`src/rtl/lif_tick_scheduler.sv`:
```
// lif_tick_scheduler: programmable timestep tick generator that launches one
// neuron-index sweep per tick over a valid/ready handshake and flags overruns.
module lif_tick_scheduler #(
    parameter int CNT_W          = 16,
    parameter int NEURONS        = 254,
    parameter int IDX_W          = 8,
    parameter int DEFAULT_PERIOD = 1000,
    parameter int TCNT_W         = 32
) (
    input  logic              clk_i,
    input  logic              rst_i,
    input  logic              en_i,
    input  logic [CNT_W-1:0]  period_i,
    input  logic              period_we_i,
    output logic              tick_o,
    output logic [TCNT_W-1:0] tick_cnt_o,
    output logic [IDX_W-1:0]  nrn_idx_o,
    output logic              nrn_valid_o,
    input  logic              nrn_ready_i,
    output logic              nrn_last_o,
    output logic              sweep_busy_o,
    output logic              overrun_o,
    input  logic              overrun_clr_i
);
    typedef enum logic {S_IDLE, S_SWEEP} state_t;

    localparam logic [CNT_W-1:0] P_DEF  = CNT_W'(DEFAULT_PERIOD);
    localparam logic [IDX_W-1:0] P_LAST = IDX_W'(NEURONS - 1);

    state_t             r_state, w_state_nxt;
    logic [CNT_W-1:0]   r_clk_cnt, r_period_act, r_period_shd, w_cnt_last;
    logic [IDX_W-1:0]   r_idx, w_idx_nxt;
    logic [TCNT_W-1:0]  r_tick_cnt;
    logic               r_overrun, w_tick, w_hs, w_done, w_ovr_set;

    // Period 0 behaves as period 1, so the wrap point clamps at 0.
    assign w_cnt_last = (r_period_act == '0) ? '0 : r_period_act - 1'b1;
    assign w_tick     = en_i & ~rst_i & (r_clk_cnt == w_cnt_last);
    assign w_hs       = (r_state == S_SWEEP) & nrn_ready_i;
    assign w_done     = w_hs & (r_idx == P_LAST);
    assign w_ovr_set  = w_tick & (r_state == S_SWEEP) & ~w_done;

    always_ff @(posedge clk_i or posedge rst_i) begin
        if (rst_i) begin
            r_clk_cnt    <= '0;
            r_period_act <= P_DEF;
            r_period_shd <= P_DEF;
            r_tick_cnt   <= '0;
            r_overrun    <= 1'b0;
        end else begin
            if (w_tick) begin
                r_clk_cnt    <= '0;
                r_period_act <= period_we_i ? period_i : r_period_shd;
                r_tick_cnt   <= r_tick_cnt + 1'b1;
            end else if (en_i) begin
                r_clk_cnt <= r_clk_cnt + 1'b1;
            end
            if (period_we_i) r_period_shd <= period_i;
            r_overrun <= w_ovr_set | (r_overrun & ~overrun_clr_i);
        end
    end

    always_ff @(posedge clk_i or posedge rst_i) begin
        if (rst_i) begin
            r_state <= S_IDLE;
            r_idx   <= '0;
        end else begin
            r_state <= w_state_nxt;
            r_idx   <= w_idx_nxt;
        end
    end

    // A tick landing on the final handshake chains straight into a new sweep.
    always_comb begin
        w_state_nxt = r_state;
        w_idx_nxt   = r_idx;
        if (r_state == S_IDLE) begin
            w_state_nxt = w_tick ? S_SWEEP : S_IDLE;
            w_idx_nxt   = '0;
        end else if (w_done) begin
            w_state_nxt = w_tick ? S_SWEEP : S_IDLE;
            w_idx_nxt   = '0;
        end else if (w_hs) begin
            w_idx_nxt = r_idx + 1'b1;
        end
    end

    assign tick_o       = w_tick;
    assign tick_cnt_o   = r_tick_cnt;
    assign nrn_idx_o    = r_idx;
    assign nrn_valid_o  = r_state == S_SWEEP;
    assign sweep_busy_o = r_state == S_SWEEP;
    assign nrn_last_o   = (r_state == S_SWEEP) & (r_idx == P_LAST);
    assign overrun_o    = r_overrun;
endmodule

```
`config.mk`:
```
export PLATFORM = asap7
export DESIGN_NAME = lif_tick_scheduler
export DESIGN_NICKNAME = d
export VERILOG_FILES = /design/src/rtl/lif_tick_scheduler.sv
export SDC_FILE = /design/constraint.sdc
export NUM_CORES = 1
export LEC_CHECK = 0
export CAP_MARGIN = 20
export CORE_MARGIN = 1.5
export CORE_UTILIZATION = 65
export CORNER = WC
export DETAILED_ROUTE_END_ITERATION = 6
export DONT_BUFFER_PORTS = 1
export MAX_ROUTING_LAYER = M5
export PLACE_DENSITY = 0.95
export SLEW_MARGIN = 20
export SYNTH_ARGS = -nofsm -noshare
export SYNTH_HDL_FRONTEND = slang
export SYNTH_SLANG_ARGS = --single-unit
```
`constraint.sdc`:
```
# times in ps, capacitances in fF
create_clock -name clk_i -period 1340 [get_ports clk_i]
set_input_delay 67 -clock clk_i [delete_from_list [all_inputs] [get_ports clk_i]]
set_output_delay 67 -clock clk_i [all_outputs]
set_load 2 [all_outputs]
```
Yosys cells after proc, flatten, opt, wreduce, memory -nomap -nowiden
Index checks and enable logic that the tools add are counted.
{"block": "classes", "add_sub_neg": 4, "magnitude_cmp": 0, "n_eq_ne": 3, "multipliers": 0, "reduce_logical": 2, "n_shift": 0, "n_bitwise": 12, "div_mod_pow": 0, "muxes": 10}
{"op": "$mux 16", "n": 4}
{"op": "$add 32x1->32 const B", "n": 1}
{"op": "$mux 8", "n": 3}
{"op": "$add 16x1->16 const B", "n": 1}
{"op": "$eq 16x16->1", "n": 1}
{"op": "$logic_not 16->1", "n": 1}
{"op": "$sub 16x1->16 const B", "n": 1}
{"op": "$add 8x1->8 const B", "n": 1}
{"op": "$and 1x1->1", "n": 8}
{"op": "$eq 8x8->1 const B", "n": 1}
{"op": "$mux 1", "n": 3}
{"op": "$ne 3x1->1 const B", "n": 1}
{"op": "$not 1->1", "n": 3}
{"op": "$reduce_bool 2->1", "n": 1}
{"op": "$or 1x1->1", "n": 1}
{"block": "word_totals", "n_memories": 0, "latch_bits": 0, "rom_bits": 0, "ram_bits": 0, "input_bits": 22, "reg_bits": 90, "output_inout_bits": 45}

Logic depth before layout (Yosys ltp)
Gate-level depths: netlist of run 1.
{"block": "logic_depth", "word_depth": 7, "mapped_depth": 11}

Least setup slack after synthesis of run 1
No wires, ideal clock.
{"block": "synth_timing", "kind": "input-to-reg", "startpoint": "input port rst_i", "endpoint": "register r_tick_cnt[26], in the netlist tick_cnt_o[26]", "setup_slack_ps": 389.0, "setup_ps": 39.4, "cell_stages": 7, "n_path_buf": 1, "arrival_ps": 911.5, "t_required_ps": 1300.6, "cell_sequence": "INVx1 > OA211x2 > AND5x2 > AND5x2 > BUFx6f > AND5x1 > XNOR2x1"}
{"block": "synth_via", "elab_chain_len": 3}
{"element": "start: declaration", "line": "11", "rtl": "input logic rst_i,"}
{"element": "$not 1->1", "line": "38", "rtl": "assign w_tick = en_i & ~rst_i & (r_clk_cnt == w_cnt_last);"}
{"element": "$and 1x1->1 (2 in series)", "line": "38"}
{"element": "end signal: assignment", "line": "54", "rtl": "r_tick_cnt <= r_tick_cnt + 1'b1;"}
{"element": "end: declaration", "line": "33", "rtl": "logic [TCNT_W-1:0] r_tick_cnt;"}
Every way passes these cells.
A chain may end at the register's enable or synchronous reset.

Worst setup path after layout of run 1
{"block": "layout_timing", "startpoint": "register r_period_act[0]", "endpoint": "output port tick_o"}
{"block": "layout_via", "elab_chain_len": 4, "elab_cells_between_ends": 5, "cone_classes": "1 x add/sub; 1 x eq/ne; 1 x mux; 1 x bitwise; 1 x reduce/logical"}
{"element": "start: declaration", "line": "31", "rtl": "logic [CNT_W-1:0] r_clk_cnt, r_period_act, r_period_shd, w_cnt_last;"}
{"element": "start signal: assignment", "line": "53", "rtl": "r_period_act <= period_we_i ? period_i : r_period_shd;"}
{"element": "$sub 16x1->16 / $logic_not 16->1 (equally long branches)", "line": "37", "rtl": "assign w_cnt_last = (r_period_act == '0) ? '0 : r_period_act - 1'b1;"}
{"element": "$mux 16 (*)", "line": "37"}
{"element": "$eq 16x16->1 (*)", "line": "38"}
{"element": "$and 1x1->1 (*)", "line": "38"}
{"element": "end: declaration", "line": "15", "rtl": "output logic tick_o,"}
Mark *: on every way between the ends. The rest lies on a longest branch, timed or not.

==> metrics.md, run 1 <==
| Metric | Value |
|---|---|
| Status | `completed` |
| Critical path peak fanout | `35` |
| Worst EP arrival | `958 ps` |
| Setup TNS Final | `0 ps` |
| # nets final | `between 700 and 800` |
| Synth area leaders | `DFFASRHQNx1 (42%), XNOR2x2 (9.1%), AO21x1 (5.2%)` |
| Power per Cell Area | `1780 nW/um2` |
| Area grow syn2layout | `11.1%` |
| Post-synthesis sequential area ratio | `0.420` |
| Hold Startpoint | `period_we_i` |
| Clk sink count | `90` |
| Iteration count of the initial detailed-routing pass | `4` |
| Maxcap violations | `0` |
| Root buf cell | `BUFx4` |
| Initial Util | `0.676` |
| Adder-cell area share of the yosys netlist | `0` |
| Startpoint Class | `flop` |
| WL final | `between 1500 and 2000 um` |
| Fin util | `0.751` |
| Largest family of logic cells by synthesized area | `simple AND/OR/NAND/NOR gates` |
| GR Overflow Total | `0` |
| Via/cell ratio | `between 7 and 8` |
| Unrepaired setup endpoints after global routing | `no` |
| Max Clock Freq | `975 MHz` |
| Core area | `approximately 120 um2` |
| Req. time, crit path | `1273 ps` |
| FF-to-FF End | `overrun_o` |
| Number of synthesized register bits | `90` |
| Synth warn | `1` |
| # DRC | `0` |
| Synth top area share | `0.420` |
| Netlist Area Pre-Place | `81.2 um2` |
| Worst R2R Start | `r_period_act[0]` |
| Netlist cell types | `44` |
| Fin Clk Skew | `roughly 7.4 ps` |
| Vias in the first global route | `5227` |
| Crit path capture type | `primary output` |
| Worst Hold Class | `in2reg` |
| CTS tree | `done` |
| Die width | `14.2 um` |
| Clock Tree Buf Depth | `2` |
| Antenna cells | `0` |
| Critical-path top delay cell | `DFFASRHQNx1` |
| Post-DRT Antenna Nets | `0` |
| CP top delay family | `simple AND/OR/NAND/NOR gates` |
| Hold Path Depth | `2` |
| Share of cells above drive strength 1 | `0.273` |
| DP Wirelength | `1140 um` |
| CTS Buf Count | `9` |
| Fin Hold WS | `8.60 ps` |
| Fin. max-slew vios | `0` |
| Post-Synthesis Cells | `~570` |
| Post-synth top cells | `DFFASRHQNx1 (90), INVx1 (82), AO21x1 (48), XNOR2x2 (46), AND3x1 (44)` |
| Worst-Margin Slew | `210 ps` |
| Compound-Gate Fraction of Synth Area | `0.138` |
| Critical-path cell list | `AND4x2 -> AND4x2 -> XNOR2x2 -> OA211x2 -> OR3x1 -> AND4x2 -> NAND2x2 -> INVx1` |
| Syn avg cell area | `0.144 um2` |
| Final Cycle Share | `0.765` |
| Max transition margin | `0.343` |
| Delay of the slowest critical-path stage | `139 ps` |
| First-pass GRT wire length | `2580 um` |
| DRT iter0 DRCs | `220` |
| Lkg Pwr | `966 nW` |
| Most frequent cell after synthesis | `DFFASRHQNx1` |
| Rows | `40` |
| Top-Level Pins | `67` |
| Die Height | `14.2 um` |
| Die area | `201 um2` |
| Most used DFF post-synth | `DFFASRHQNx1` |
| CP most frequent cell | `AND4x2` |
| Gp weighted congestion | `0.616` |
| Post_cts resized | `0` |
| Via count | `5778` |
| Port buffer count | `0` |
| Setup violators final | `0` |
| Async SR Flop Fraction | `1.00` |
| Clk pin slew, worst setup/hold paths | `roughly 40 ps` |
| Pwr Total | `160 uW` |
| Gr usage total | `0.130` |
| Post-route minimum period | `approximately 1000 ps` |
| CP Class | `reg2out` |
| Fin. Hold Viols | `0` |
| Post-synthesis simple-gate area fraction | `0.241` |
| Register-to-register setup slack | `431 ps` |
| Peak supply drop | `1780 uV` |
| Synth area leader | `DFFASRHQNx1` |
| Worst-Skew Late Latency | `98 ps` |
| Hold EP | `r_period_shd[15]` |
| Post-synthesis xor/xnor area fraction | `0.124` |
| Largest net degree at the start of global routing | `57` |
| WL per Instance | `2.12 um` |
| CP Buf/Inv Count | `1` |
| R2r worst-path depth | `9` |
| Htree depth | `3` |
-- report_power, final --
part / total (mW) / switching (mW) / internal (mW) / leakage (nW)
Combinational: 0.0491 / 0.0223 / 0.0261 / 708
Sequential: 0.0741 / 0.0129 / 0.0610 / 229
Clock: 0.0370 / 0.0210 / 0.0159 / 28.5
Total: 0.160 / 0.0562 / 0.103 / 966
-- metrics by stage --
stage | cells | instance area, um2 | worst slack, ps
after global routing | 769 | 90.2 | 289
after CTS | 763 | 89.5 | 332
after floorplan | 654 | 85.1 | 389
after global placement | 708 | 85.0 | 458
after detailed placement | 708 | 85.0 | 447
final | 769 | 90.2 | 315
-- worst reg2reg max path, stage delays in order (launching register included) --
cell,delay [ps]
DFFASRHQNx1,139
AND4x2,118
AND4x2,78
XNOR2x2,38
OA211x2,38
OR3x1,106
AND4x2,157
NAND2x2,123
OAI22x1,44
BUFx2,38
-- cell type report --
| cell class | count | area [um2] |
|---|---|---|
| multi-input cells | 365 | 40.9 |
| flip-flops and latches | 90 | 34.1 |
| fillers | 493 | 29.9 |
| tie cells | 90 | 3.94 |
| inverters | 82 | 3.63 |
| repair buffers | 46 | 3.62 |
| well taps | 80 | 2.33 |
| clock buffers | 13 | 1.44 |
| clock inverters | 3 | 0.262 |
-- how the worst max path moves through the flow --
stage | slack (ps) | cells after the start | endpoint | startpoint
finish | 315 | 8 | tick_o | r_period_act[0]
global route | 289 | 8 | tick_o | r_period_act[0]
CTS | 332 | 8 | tick_o | r_period_act[0]
detailed placement | 447 | 8 | tick_o | r_period_act[0]
global placement | 458 | 8 | tick_o | r_period_act[0]
floorplan | 389 | 7 | tick_cnt_o[26] | rst_i
-- state kept, by name (all words and copies together) (netlist names) --
register	flops
tick_cnt_o	32
r_clk_cnt	16
r_period_act	16
r_period_shd	16
nrn_idx_o	8
nrn_valid_o	1
overrun_o	1
-- routing by layer --
metal	vias to the layer above	routed length, um	GRT usage
M1	2050	-	-
M2	3145	518	0.210
M3	516	861	0.217
M4	67	193	0.0272
M5	0	60	0.0296
M6	0	0	-
M7	-	0	-
-- timing repair --
item	in CTS	in global routing
setup buffers	0	0
hold buffers	39	4
hold endpoints to repair	66	2
-- logic make-up (layout without fill, tap and decap cells) --
| logic type | count (synthesis) | after routing |
|---|---|---|
| AND/OR/NAND/NOR | 199 | 199 |
| buffers and inverters | 109 | 144 |
| AO/OA/AOI/OAI | 104 | 104 |
| flip-flops | 90 | 90 |
| XOR/XNOR | 62 | 62 |
| other | 1 | 90 |
-- layout by cell type (no fill, tap or decap), types with 3 or more instances in the layout --
cell type and instances:
AOI21x1 8, NAND2x1 21, NOR2x1 28, BUFx10 3
XOR2x2 8, AND2x2 21, AND4x1 14, DFFASRHQNx1 90
AND3x1 44, BUFx2 46, AND4x2 9, OR2x2 7
AND5x1 9, BUFx4 9, OR5x1 6, XNOR2x1 8
OR4x1 13, OA21x2 18, XNOR2x2 46, AO21x1 48
AO32x1 4, INVx1 81, OAI21x1 7, NAND3x1 3
OR3x1 17, TIEHIx1 90, OA211x2 6
No activity file was read; power rests on OpenSTA's default activity.
==> run 2: changes to the inputs <==
--- a/config.mk
+++ b/config.mk
@@ -7,12 +7,12 @@
 export LEC_CHECK = 0
 export CAP_MARGIN = 20
 export CORE_MARGIN = 1.5
-export CORE_UTILIZATION = 65
+export CORE_UTILIZATION = 58
 export CORNER = WC
 export DETAILED_ROUTE_END_ITERATION = 6
 export DONT_BUFFER_PORTS = 1
 export MAX_ROUTING_LAYER = M5
-export PLACE_DENSITY = 0.95
+export PLACE_DENSITY = 0.9
 export SLEW_MARGIN = 20
 export SYNTH_ARGS = -nofsm -noshare
 export SYNTH_HDL_FRONTEND = slang
==> constraint.sdc (replaced) <==
# times in ps, capacitances in fF
create_clock -name clk_i -period 880 [get_ports clk_i]
set_input_delay 44 -clock clk_i [delete_from_list [all_inputs] [get_ports clk_i]]
set_output_delay 44 -clock clk_i [all_outputs]
set_load 2 [all_outputs]
==> run 2 against run 1 <==
Final area rose by 2.1%; critical endpoint unchanged; total power is 51% higher; critical path depth did not move; core utilization fell by 7.7 points; final cell count up 3.8%; sequential share of layout area shrank 0.77 points; clock skew grew 1.4 ps; critical path type unchanged; highest routed layer unchanged; worst hold slack lost 3.5 ps; register-to-register slack worse by 350 ps.
==> metrics.md, run 2 (synthesized netlist as in run 1, its figures left out) <==
| Metric | Value |
|---|---|
| Status | `completed` |
| Worst-Skew Late Latency | `100 ps (+2 ps)` |
| Startpoint Class | `flop` |
| Via/cell ratio | `7.21 (-4.0%)` |
| Antenna cells | `0 (unchanged)` |
| CTS Buf Count | `9 (unchanged)` |
| Die width | `14.8 um (+4.6%)` |
| Clk sink count | `90 (unchanged)` |
| CP Class | `reg2out` |
| Via count | `5756 (-0.38%)` |
| GR Layer Usage M2 | `0.184 (-0.0260)` |
| Initial Util | `0.594 (-0.0817)` |
| Die Height | `14.8 um (+4.6%)` |
| Clock Tree Buf Depth | `2 (unchanged)` |
| GR Overflow Total | `0 (unchanged)` |
| Critical path peak fanout | `18 (-49%)` |
| Gp weighted congestion | `0.701 (+14%)` |
| Core area | `137 um2 (+14%)` |
| Gr usage total | `0.116 (-0.0141)` |
| Area of the multi-input gates | `41.0 um2 (+0.21%)` |
| WL per Instance | `2.06 um (-2.9%)` |
| First-pass GRT wire length | `2620 um (+1.8%)` |
| Setup violators final | `0 (unchanged)` |
| Htree depth | `3 (unchanged)` |
| GR Util M3 | `0.190 (-0.0260)` |
| Top-Level Pins | `67 (unchanged)` |
| Fill cells | `569 (+15%)` |
| Lkg Pwr | `986 nW (+2.2%)` |
| Fin. Hold Viols | `0 (unchanged)` |
| Max Clock Freq | `1190 MHz` |
| CTS tree | `done` |
| Die area | `220 um2 (+9.5%)` |
| Req. time, crit path | `836 ps (-437 ps)` |
| Worst-Margin Slew | `227 ps (+17.0 ps)` |
| Fin Clk Skew | `8.80 ps (+1.42 ps)` |
| M3 wire len | `865 um (+0.46%)` |
| # DRC | `0 (unchanged)` |
| Pwr Total | `242 uW (+51%)` |
| Final Cycle Share | `0.955` |
| Power per Cell Area | `2630 nW/um2 (+48%)` |
| Setup TNS Final | `0 ps (unchanged)` |
| Post-DRT Antenna Nets | `0 (unchanged)` |
| # nets final | `729 (+3.3%)` |
| DP Wirelength | `1160 um (+2.1%)` |
| Maxcap violations | `0 (unchanged)` |
| Worst EP arrival | `797 ps (-162 ps)` |
| Crit path capture type | `primary output` |
| Share of cells above drive strength 1 | `0.295 (+0.0221)` |
| Iteration count of the initial detailed-routing pass | `4 (unchanged)` |
| Sum of routed wire segments on M2 | `519 um (+0.19%)` |
| Worst Hold Class | `in2reg` |
| Register area | `34.1 um2 (unchanged)` |
| Max reg flops | `32 (unchanged)` |
| Area grow syn2layout | `13.4%` |
| M4 Usage GRT | `0.0309 (+0.00365)` |
| Rows | `43 (+7.5%)` |
| WL final | `1650 um (+0.73%)` |
| Vias in the first global route | `5347 (+2.3%)` |
| Most frequent cells in the layout | `DFFASRHQNx1 (90), TIEHIx1 (90), INVx1 (81), BUFx2 (67), AO21x1 (48)` |
| Fin. max-slew vios | `0 (unchanged)` |
| DRT iter0 DRCs | `174 (-21%)` |
| Root buf cell | `BUFx4` |
| Largest net degree at the start of global routing | `58 (+1.8%)` |
| Unrepaired setup endpoints after global routing | `no` |
| Max transition margin | `0.290 (-0.0530)` |
| Peak supply drop | `1860 uV (+4.6%)` |
| Most Used Layer, Global Route | `M3` |
| Clk pin slew, worst setup/hold paths | `46 ps (+5 ps)` |
| Port buffer count | `0 (unchanged)` |
| Post-route minimum period | `841 ps` |
| Routed wl M4 | `197 um (+2.1%)` |
==> run 2: worst paths after layout <==
kind / end / cells after the start / start / slack, ps
max: tick_o / 8 / r_period_act[0] / 39
min: nrn_idx_o[1] / 4 / nrn_ready_i / 5
max reg2reg: tick_cnt_o[12] / 9 / r_period_act[0] / 82
min reg2reg: tick_cnt_o[19] / 1 / tick_cnt_o[19] / 87
max in group asynchronous: r_period_act[7] / 5 / rst_i / 690
min in group asynchronous: r_period_shd[9] / 5 / rst_i / 25
==> run 2: timing repair <==
item                                   4_1_cts  5_1_grt
hold buffers                                61        1
setup endpoints to repair                    0        1
endpoints found under the hold margin      104        1
setup buffers                                0        2
==> run 2: per-layer routing <==
metal	vias up	share of wire
M6	0	0
M1	2097	-
M5	0	0.038
M7	-	0
M2	3136	0.32
M4	62	0.12
M3	461	0.53
==> run 2: cell type report <==
cell class	instances	share of cell area
clock inverters	7	0.0103
well taps	86	0.0272
multi-input cells	366	0.445
clock buffers	9	0.00998
inverters	82	0.0394
repair buffers	68	0.0549
tie cells	90	0.0428
flip-flops and latches	90	0.371
==> run 2: worst max-delay path, cell delays in order (launching register included) <==
cell,delay [ps]
DFFASRHQNx1,140
AND4x2,116
AND4x2,74
XNOR2x2,56
OA211x2,56
OR3x1,85
AND4x2,56
NAND2x2,65
INVx1,46
==> run 2: per-stage QoR <==
stage          area [um2]  hold slack [ps]   util  cells  worst slack (ps)
2_1_floorplan        85.1             33.6      -    654               217
4_1_cts              91.8             1.29  0.671    794              1.98
3_5_place_dp         85.4             34.5  0.624    717               111
6_report             92.1             5.14  0.674    798              39.5
5_1_grt              92.1            0.111  0.674    798              12.4
3_3_place_gp         85.4             34.3  0.624    717               128
==> run 2: report_power, final <==
group	total [mW]	internal, mW	switching, mW
Sequential	0.112	0.0928	0.0190
Combinational	0.0755	0.0404	0.0344
Clock	0.0549	0.0188	0.0361
==> run 3: changes to the inputs <==
--- a/config.mk
+++ b/config.mk
@@ -6,6 +6,7 @@
 export NUM_CORES = 1
 export LEC_CHECK = 0
 export CAP_MARGIN = 20
+export CORE_ASPECT_RATIO = 0.8
 export CORE_MARGIN = 1.5
 export CORE_UTILIZATION = 58
 export CORNER = WC
==> run 3 against run 2 <==
Via count increased by 0.99%; total power increased by 1.7%; final area decreased by 0.70%; routed wire length unchanged; sequential cell count unchanged; clock skew decreased by 1.0 ps; combinational power decreased by 0.5%; register-to-register slack improved by 29 ps; die area increased by 0.21%; non-clock buffer count decreased by 3; worst hold slack improved by 1.7 ps; count of clock-buffer cells in the layout increased by 5; critical endpoint unchanged; highest routed layer unchanged.
==> metrics.md, run 3 (synthesized netlist as in run 1, its figures left out) <==
| Metric | Value |
|---|---|
| Most frequent cells in the layout | `DFFASRHQNx1 (90), TIEHIx1 (90), INVx1 (81), BUFx2 (66), AO21x1 (48)` |
| CTS tree | `done` |
| Top-Level Pins | `67 (unchanged)` |
| Critical path peak fanout | `35 (+17)` |
| Sum of routed wire segments on M2 | `554 um (+6.7%)` |
| Top Metal Used | `M5` |
| Via count | `5813 (+0.99%)` |
| Lkg Pwr | `987 nW (about the same)` |
| Gp weighted congestion | `0.676 (-3.5%)` |
| Antenna cells | `0 (unchanged)` |
| Initial Util | `0.600 (+0.00653)` |
| Fin. max-slew vios | `0 (unchanged)` |
| Max Clock Freq | `1170 MHz (-1.8%)` |
| Power per Cell Area | `2700 nW/um2 (+2.4%)` |
| Status | `completed` |
| Req. time, crit path | `836 ps (about the same)` |
| Max reg flops | `32 (unchanged)` |
| Root buf cell | `BUFx4` |
| Clk sink count | `90 (unchanged)` |
| Largest net degree at the start of global routing | `39 (-33%)` |
| Max transition margin | `0.264 (-0.0259)` |
| Fill cells | `610 (+7.2%)` |
| Iteration count of the initial detailed-routing pass | `4 (unchanged)` |
| Die Height | `13.6 um (-8.4%)` |
| Hold Path Depth | `3 (-1)` |
| Clk pin slew, worst setup/hold paths | `39 ps (-6 ps)` |
| DP Wirelength | `1160 um (-0.26%)` |
| Die area | `220 um2 (+0.21%)` |
| Die width | `16.2 um (+9.4%)` |
| Maxcap violations | `0 (unchanged)` |
| Final Cycle Share | `0.973 (+0.0176)` |
| Worst-Skew Late Latency | `97 ps (-2 ps)` |
| Via/cell ratio | `7.41 (+2.8%)` |
| Worst-Margin Slew | `235 ps (+8.28 ps)` |
| Port buffer count | `0 (unchanged)` |
| Setup TNS Final | `0 ps (unchanged)` |
| Register-to-register setup slack | `111 ps (+29 ps)` |
| Worst Hold Class | `in2reg` |
| First-pass GRT wire length | `2590 um (-1.3%)` |
| Rows | `38 (-12%)` |
| Routed wl M4 | `225 um (+14%)` |
| Hold EP | `r_clk_cnt[0]` |
| Fin cells | `784 (-1.8%)` |
| Gr usage total | `0.117 (+0.00145)` |
| Post-CTS setup repair buffer count | `0 (unchanged)` |
| Worst R2R Start | `r_period_act[0]` |
| CTS Buf Count | `9 (unchanged)` |
| # DRC | `0 (unchanged)` |
| Post-DRT Antenna Nets | `0 (unchanged)` |
| Unrepaired setup endpoints after global routing | `no` |
| Hold Startpoint | `en_i` |
| R2r worst-path depth | `8 (-1)` |
| Vias in the first global route | `5202 (-2.7%)` |
| Startpoint Class | `flop` |
| CP Class | `reg2out` |
| Area grow syn2layout | `12.6%` |
| Htree depth | `3 (unchanged)` |
| Core area | `135 um2 (-1.1%)` |
| GR Overflow Total | `0 (unchanged)` |
| WL per Instance | `2.10 um (+1.8%)` |
| WL final | `1650 um (unchanged)` |
| Fin Clk Skew | `7.78 ps (-1.02 ps)` |
| M3 wire len | `821 um (-5.1%)` |
| Peak supply drop | `1240 uV (-33%)` |
| Fin. Hold Viols | `0 (unchanged)` |
| Dpl cells | `708 (-1.3%)` |
| Setup violators final | `0 (unchanged)` |
| Worst EP arrival | `812 ps (+15 ps)` |
| Post-route minimum period | `856 ps (+15.5 ps)` |
| # nets final | `725 (-0.55%)` |
| Clock Tree Buf Depth | `2 (unchanged)` |
| Crit path capture type | `primary output` |
| Share of cells above drive strength 1 | `0.292 (-0.00257)` |
| DRT iter0 DRCs | `218 (+25%)` |
| FF-to-FF End | `tick_cnt_o[29]` |
==> run 3: where the power goes <==
part           internal (mW)  switching [mW]  leakage (nW)
logic                 0.0402          0.0341           726
clock network         0.0277          0.0317          32.1
registers             0.0929          0.0188           229
==> run 3: how the worst max path moves through the flow <==
stage,startpoint,end,slack (ps),depth (start not counted)
2_1_floorplan,rst_i,tick_cnt_o[26],217,7
5_1_grt,r_period_act[8],tick_o,1,8
3_5_place_dp,r_period_act[0],tick_cnt_o[29],130,8
4_1_cts,r_period_act[0],tick_o,29,8
3_3_place_gp,r_period_act[0],tick_cnt_o[29],145,8
6_report,r_period_act[8],tick_o,24,8
==> run 3: cell type report <==
class	instances	area [um2]	area share
Multi-Input combinational cell	365	40.9	0.447
Sequential cell	90	34.1	0.373
Timing Repair Buffer	65	4.81	0.0526
Tie cell	90	3.94	0.0431
Inverter	82	3.63	0.0397
Tap cell	76	2.22	0.0242
Clock buffer	14	1.65	0.0180
Clock inverter	2	0.204	0.00223
==> run 3: worst max-delay path, cell delays in order, from the launching register on <==
cell	delay (ps)
DFFASRHQNx1	149
AND4x1	110
AND4x2	70
XNOR2x2	56
OA211x2	56
OR3x1	51
AND4x2	51
NAND2x2	102
INVx1	57
==> run 3: metal layers <==
| layer | vias up | track usage |
|---|---|---|
| M5 | 0 | 0.0194 |
| M1 | 2086 | - |
| M7 | - | - |
| M6 | 0 | - |
| M3 | 483 | 0.185 |
| M2 | 3190 | 0.201 |
| M4 | 54 | 0.0322 |
==> run 3: stage by stage <==
stage	power, mW	hold slack [ps]	worst slack [ps]	utilization	area [um2]
after floorplan	0.178	33.6	217	-	85.1
after global placement	0.182	34.5	145	0.630	85.1
after detailed placement	0.184	34.6	130	0.630	85.1
after CTS	0.246	0.0187	28.9	0.676	91.4
after global routing	0.254	0.422	1.14	0.676	91.4
final	0.247	6.83	24.0	0.676	91.4
==> run 3: repair_timing <==
action                                 CTS  global route
setup endpoints to repair                0             1
hold buffers                            59             1
endpoints found under the hold margin   98             1
